File: src/rtl/inst_queue_if.sv
// Fetch/decode handshake bundle for inst_queue: push side, pop side, flush and occupancy.
interface inst_queue_if #(
   parameter int DEPTH = 4,
   parameter int CW    = $clog2(DEPTH) + 1
);
   logic          in_valid;
   logic [31:0]   in_pc_n;
   logic [31:0]   in_inst;
   logic          in_ready;
   logic          flush;
   logic          out_valid;
   logic [31:0]   out_pc_n;
   logic [31:0]   out_inst;
   logic          out_ready;
   logic [CW-1:0] count;

   modport master (
      output in_valid, in_pc_n, in_inst, flush, out_ready,
      input  in_ready, out_valid, out_pc_n, out_inst, count
   );

   modport slave (
      input  in_valid, in_pc_n, in_inst, flush, out_ready,
      output in_ready, out_valid, out_pc_n, out_inst, count
   );
endinterface

File: src/rtl/inst_queue.sv
// Fetch-to-decode instruction FIFO holding {pc_n, inst}; flush on a taken jump drops all entries.
// Full/empty come only from the occupancy counter, so pointers wrap freely.
module inst_queue #(
   parameter int DEPTH = 4,
   parameter int CW    = $clog2(DEPTH) + 1
) (
   input logic         clk,
   input logic         rst_n,
   inst_queue_if.slave q
);
   localparam int AW = $clog2(DEPTH);

   logic [AW-1:0] wp_q, wp_d;
   logic [AW-1:0] rp_q, rp_d;
   logic [CW-1:0] count_q, count_d;
   logic [63:0]   mem_q [DEPTH];
   logic          push, pop;
   logic          in_ready, out_valid;

   // Ready/valid depend only on registered occupancy: no full or empty bypass.
   assign in_ready    = (count_q != CW'(DEPTH));
   assign out_valid   = (count_q != '0);
   assign push        = q.in_valid & in_ready & ~q.flush;
   assign pop         = out_valid & q.out_ready & ~q.flush;

   assign q.in_ready  = in_ready;
   assign q.out_valid = out_valid;
   assign q.count     = count_q;
   assign q.out_pc_n  = out_valid ? mem_q[rp_q][63:32] : 32'd0;
   assign q.out_inst  = out_valid ? mem_q[rp_q][31:0]  : 32'd0;

   always_comb begin
      wp_d    = wp_q;
      rp_d    = rp_q;
      count_d = count_q;
      if (q.flush) begin
         wp_d    = '0;
         rp_d    = '0;
         count_d = '0;
      end else begin
         if (push) wp_d = wp_q + AW'(1);
         if (pop)  rp_d = rp_q + AW'(1);
         case ({push, pop})
            2'b10:   count_d = count_q + CW'(1);
            2'b01:   count_d = count_q - CW'(1);
            default: count_d = count_q;
         endcase
      end
   end

   always_ff @(posedge clk or negedge rst_n) begin
      if (!rst_n) begin
         wp_q    <= '0;
         rp_q    <= '0;
         count_q <= '0;
      end else begin
         wp_q    <= wp_d;
         rp_q    <= rp_d;
         count_q <= count_d;
      end
   end

   // Storage carries no reset; stale contents are masked by the counter.
   always_ff @(posedge clk) begin
      if (push) mem_q[wp_q] <= {q.in_pc_n, q.in_inst};
   end
endmodule
File: src/flat_wrapper.sv
// flat-port wrapper written by rule: the top's interface ports become plain ports
module inst_queue_flat 
#(
   parameter int DEPTH = 4,
   parameter int CW    = $clog2(DEPTH) + 1
)
  (clk, rst_n, q_in_valid, q_in_pc_n, q_in_inst, q_flush, q_out_ready, q_in_ready, q_out_valid, q_out_pc_n, q_out_inst, q_count);
  inst_queue_if #(.DEPTH(DEPTH), .CW(CW)) q_i ();
  input logic clk;
  input logic rst_n;
  input wire logic [$bits(q_i.in_valid)-1:0] q_in_valid;
  input wire logic [$bits(q_i.in_pc_n)-1:0] q_in_pc_n;
  input wire logic [$bits(q_i.in_inst)-1:0] q_in_inst;
  input wire logic [$bits(q_i.flush)-1:0] q_flush;
  input wire logic [$bits(q_i.out_ready)-1:0] q_out_ready;
  output wire logic [$bits(q_i.in_ready)-1:0] q_in_ready;
  output wire logic [$bits(q_i.out_valid)-1:0] q_out_valid;
  output wire logic [$bits(q_i.out_pc_n)-1:0] q_out_pc_n;
  output wire logic [$bits(q_i.out_inst)-1:0] q_out_inst;
  output wire logic [$bits(q_i.count)-1:0] q_count;
  assign q_i.in_valid = q_in_valid;
  assign q_i.in_pc_n = q_in_pc_n;
  assign q_i.in_inst = q_in_inst;
  assign q_i.flush = q_flush;
  assign q_i.out_ready = q_out_ready;
  assign q_in_ready = q_i.in_ready;
  assign q_out_valid = q_i.out_valid;
  assign q_out_pc_n = q_i.out_pc_n;
  assign q_out_inst = q_i.out_inst;
  assign q_count = q_i.count;
  inst_queue #(.DEPTH(DEPTH), .CW(CW)) u_core (.clk(clk), .rst_n(rst_n), .q(q_i));
endmodule
File: config.mk
export PLATFORM = ihp-sg13g2
export DESIGN_NAME = inst_queue_flat
export DESIGN_NICKNAME = d
export VERILOG_FILES = /design/src/rtl/inst_queue_if.sv /design/src/rtl/inst_queue.sv /design/src/flat_wrapper.sv
export SDC_FILE = /design/constraint.sdc
export NUM_CORES = 1
export LEC_CHECK = 0
export BUFFER_PORTS_ARGS = -buffer_cell sg13g2_buf_1
export CELL_PAD_IN_SITES_DETAIL_PLACEMENT = 1
export CELL_PAD_IN_SITES_GLOBAL_PLACEMENT = 1
export CORE_ASPECT_RATIO = 0.8
export CORE_MARGIN = 20
export CORE_UTILIZATION = 51
export CTS_BUF_LIST = sg13g2_buf_4 sg13g2_buf_8 sg13g2_buf_16
export DETAILED_ROUTE_END_ITERATION = 16
export PLACE_DENSITY_LB_ADDON = 0.1
export SLEW_MARGIN = 25
export SYNTH_ARGS = -nofsm -noshare
export SYNTH_HDL_FRONTEND = slang
export SYNTH_SLANG_ARGS = --single-unit
File: constraint.sdc
create_clock -name clk -period 1.4 [get_ports clk]
set_input_delay 0.14 -clock clk [delete_from_list [all_inputs] [get_ports clk]]
set_output_delay 0.14 -clock clk [all_outputs]
set_load 0.01 [all_outputs]
# After elaboration in Yosys (flattened, before gate mapping)
# Memory sizes are Yosys's and may differ from the RTL's.
# Index checks and enable logic that the tools add are counted.
# op_classes
muxes	10
bitwise_logic	5
addsub	4
multipliers	0
order_cmp	0
div	0
eq_ne	3
reduce_logical	4
shift	0
# ops
operator	count
$mux W32	2
$mux W2	4
$pmux W3 S2	1
$reduce_bool A3 Y1	2
$add A2 B1 Y2 const B	2
$and A1 B1 Y1	4
$reduce_bool A2 Y1	2
$add A3 B1 Y3 const B	1
$mux W3	1
$ne A3 B3 Y1 const B	1
$sub A3 B1 Y3 const B	1
$eq A2 B1 Y1 const B	1
$eq A2 B2 Y1 const B	1
$mux W1	2
$not A1 Y1	1
# word_totals
n_memories	1
mem_bits_rw	256
rom_bits	0
ff_bits	7
elab_cells	30
inputBits	69
latchBits	0
# mem_list
name	words	word_bits	rd	rd_ports_with_merged_regs	wr	line_no	rtl
u_core.mem_q	4	64	1	0	1	inst_queue.sv:16	logic [63:0] mem_q [DEPTH];

# Logic depth before layout (Yosys ltp)
# depth
ltp_word	6
mapped_depth	8

# Least setup slack after synthesis
# No wires, ideal clock.
# synth_timing
path_type	register -> register
from	register u_core.count_q[0] (netlist: u_core.q.count[0])
to	memory u_core.mem_q[3][10]
t_arrival_ps	1014
path_slack_ps	268
setup_time_ps	118
required_time_ps	1282
stages_incl_launch_ff	8
period_less_slack_ps	1132
n_path_buf	3
path_cell_list	dfrbpq_1 > buf_16 > nor2_2 > a21oi_2 > nand4_1 > buf_8 > buf_16 > mux2_1
# synth_via
elab_chain_len	5
# synth_rtl
element	line_no	rtl
start, declared	inst_queue.sv:15	logic [CW-1:0] count_q, count_d;
start signal, assigned	inst_queue.sv:59	count_q <= count_d;
$ne A3 B3 Y1	inst_queue.sv:21	assign in_ready = (count_q != CW'(DEPTH));
$and A1 B1 Y1 (2 in series)	inst_queue.sv:23	assign push = q.in_valid & in_ready & ~q.flush;
$mux W1	inst_queue.sv:65	if (push) mem_q[wp_q] <= {q.in_pc_n, q.in_inst};
$mux W1 (implied by the code)	inst_queue.sv:65	
end, declared	inst_queue.sv:16	
# No other way between the ends.

# Worst setup path after layout
# layout_timing
from	register u_core.rp_q[0]
to	output port q_out_inst[0]
# layout_via
elab_chain_len	2
# layout_rtl
element	line_no	rtl
start, declared	inst_queue.sv:14	logic [AW-1:0] rp_q, rp_d;
start signal, assigned	inst_queue.sv:58	rp_q <= rp_d;
$mem_v2 Z4 W64	n/a	
$mux W32	inst_queue.sv:30	assign q.out_inst = out_valid ? mem_q[rp_q][31:0] : 32'd0;
end, declared	flat_wrapper.sv:19	output wire logic [$bits(q_i.out_inst)-1:0] q_out_inst;
# No other way between the ends.

==> metrics.yaml <==
clocking:
  cts_max_level: 3
  clk_latency_ns: 0.30
  cts_tree: "built"
  clock-sinks: 263
  cts_hold_buf: 0
  cts_buffer_depth: 3
  clock-root-buffer: "buf_8"
  cts_buffers: 42
  clkTransAtPathRegs_ns: 0.03
floorplanning:
  ios: 138
  fp.dieH_um: 226
  row_count: 48
  start_util_pct: 52.5
  die_area_um2: 61700
  tap_cells: 0
  die_w_um: 273
  core_um2: 42200
min_path:
  min_path_type: "in -> reg"
  min_from: "q_in_pc_n[21]"
  hold_depth: 2
  min_to: "u_core.mem_q[3][53]"
timing:
  relSlewSlack_pct: 89.9
  period_share_pct: 93.9
  worst_slew_pin_slew_ns: 0.254
  rsz0062_at_grt: "true"
  fin_crit_ns: 1.31
  drv_fanout: 0
  setup_violations: 0
  finalWorstSetupSlack_ns: 0.0851
  fmaxAchievable_mhz: 761
  clock_skew_ns: 0.00617
  hold_violations: 0
  slew_violations: 0
  holdWs_ns: 0.0673
placement:
  dpl.cell_count: 1171
  portBuffers: 137
  dpl_worst_slack_ns: 0.113
  dpl_cell_area_um2: 24700
  dp_hpwl_mm: 28.7
  gp_congestion: 0.503
run_status:
  status: "finished clean"
detailed_routing:
  dr_total_vias: 6824
  wl_per_cell_um: 30.8
  drc: 0
  drt-total-wl_mm: 37.9
  drt_iter0_drc: 167
  ant_nets: 0
  drt_first_pass_iters: 4
  viasPerCell: 5.55
critical_path:
  startpoint_type: "register"
  crit_chain: "buf_8 > buf_4 > mux4_1 > and2_1 > buf_2"
  ff2ff_path_depth: 6
  cp_slowest_cell: "mux4_1"
  crit_arrival_ns: 1.17
  cpLargestDelayFamily: "buffers and inverters"
  critPathCaptureType: "output pin"
  worstReg2RegStart: "u_core.q.count[1]"
  ff2ff_setup_slack_ns: 0.14
  path_max_fanout: 7
  crit_buf_inv: 3
  r2r_end: "u_core.mem_q[3][28]"
  crit_required_ns: 1.26
  max_stage_delay_ns: 0.23
  crit_type: "reg -> out"
pwr:
  static-leakage-power_nw: 1050
  vdd_drop_max_v: 0.0214
  power_density_nw_per_um2: 870
  finalPower_mw: 23.5
cells_and_area:
  fin_cells: 1229
  layout_common_cells: "dfrbpq_1, mux2_1, tiehi"
  drive_gt1_share_pct: 9.19
  fin_area_um2: 27000
  nets: 1292
  areaGrowthSynthToFinish_pct: 22.2
  n_fill_cell: 2267
  layout_commonest_cell: "dfrbpq_1"
  antenna_cells: 0
synthesis:
  ys_ff_latch: 263
  syn_inst: 755
  ys_seq_area_share_pct: 58.3
  syn-cell-area_um2: 22100
  synth.distinct_cells: 26
  yosys_most_used_dff: "dfrbpq_1"
  avgSynthCellArea_um2: 29.3
  ys_warn_count: 1
global_routing:
  grt_max_degree: 9
  grt_pass1_wl_mm: 58.4
  grt_overflow: 0
  grt_pass1_vias: 7985
  antenna_found_initial: 0
  globalRouteTotalUtil_pct: 8.11
run:
  max-cap-violations: 0
[cell families (layout without fill, tap and decap cells)]
group	Yosys count	in the layout	share of synthesized area, %
mux	320	320	32.0
other cells	1	256	0.0328
compound gates	11	11	0.542
flops	263	263	58.3
buf+inv	64	283	5.10
xor+xnor	4	4	0.263
simple gates	92	92	3.75
[where the power goes]
part,switching [mW],total [mW],internal (mW)
Clock,2.25,6.85,4.61
Combinational,1.03,3.00,1.97
Sequential,0.713,13.7,13.0
[how the worst max path moves through the flow]
| stage | from | endpoint | slack [ns] | cells past startpoint |
|---|---|---|---|---|
| 2_1_floorplan | u_core.q.count[0] | u_core.mem_q[3][10] | 0.27 | 7 |
| 3_3_place_gp | u_core.q.count[1] | u_core.mem_q[3][14] | 0.16 | 6 |
| 3_5_place_dp | u_core.q.count[1] | u_core.mem_q[3][21] | 0.11 | 6 |
| 4_1_cts | u_core.rp_q[0] | q_out_pc_n[17] | -0.004 | 5 |
| 5_1_grt | u_core.rp_q[0] | q_out_inst[31] | -0.01 | 5 |
| 6_report | u_core.rp_q[0] | q_out_inst[0] | 0.09 | 5 |
[layer usage]
layer   wire length, um  vias up  global-route usage [%]
Metal3            16800       12                    13.2
Metal4               84        0                       0
Metal5                0        -                       0
Metal1                -     3723                       -
Metal2            21000     3089                    19.9
[sequential cells by signal, summed over array words and instances, names as in the netlist]
name            cells
u_core.mem_q      256
u_core.q.count      3
u_core.rp_q         2
u_core.wp_q         2
[stage by stage]
stage	TNS (ns)	utilization, %
after CTS	-0.00449	63.8
after detailed placement	0	58.7
final	0	64.1
after global routing	-0.0163	64.1
after global placement	0	58.7
after floorplan	0	-
[cells in the mapped netlist, drive strengths merged (2+ instances only)]
cell / count / area share, %
xor2: 3 / 0.20
inv: 5 / 0.13
buf: 59 / 5.0
nand2: 5 / 0.16
mux2: 256 / 21
a221oi: 2 / 0.13
o21ai: 4 / 0.16
or3: 3 / 0.17
and2: 67 / 2.7
a21oi: 4 / 0.19
dfrbpq: 263 / 58
nor3: 3 / 0.12
nand3: 6 / 0.25
mux4: 64 / 11
nor2: 7 / 0.25
[timing repair]
| action | CTS | global route |
|---|---|---|
| gates resized for setup | 22 | 14 |
| pin swaps | 1 | 1 |
| setup buffers | 0 | 8 |
| cloned | 0 | 0 |
| setup endpoints to repair | 63 | 66 |
[layout make-up]
type                            instances  area (um^2)  area share [%]
Sequential cell                       263        12900            47.7
Clock buffer                           49         2030            7.50
Clock inverter                          1         5.44          0.0201
Inverter                                5         29.0           0.107
Tie cell                              256         1860            6.88
Multi-Input combinational cell        427         8090            29.9
Timing Repair Buffer                  228         2120            7.84
(Power assumes the default switching activity.)
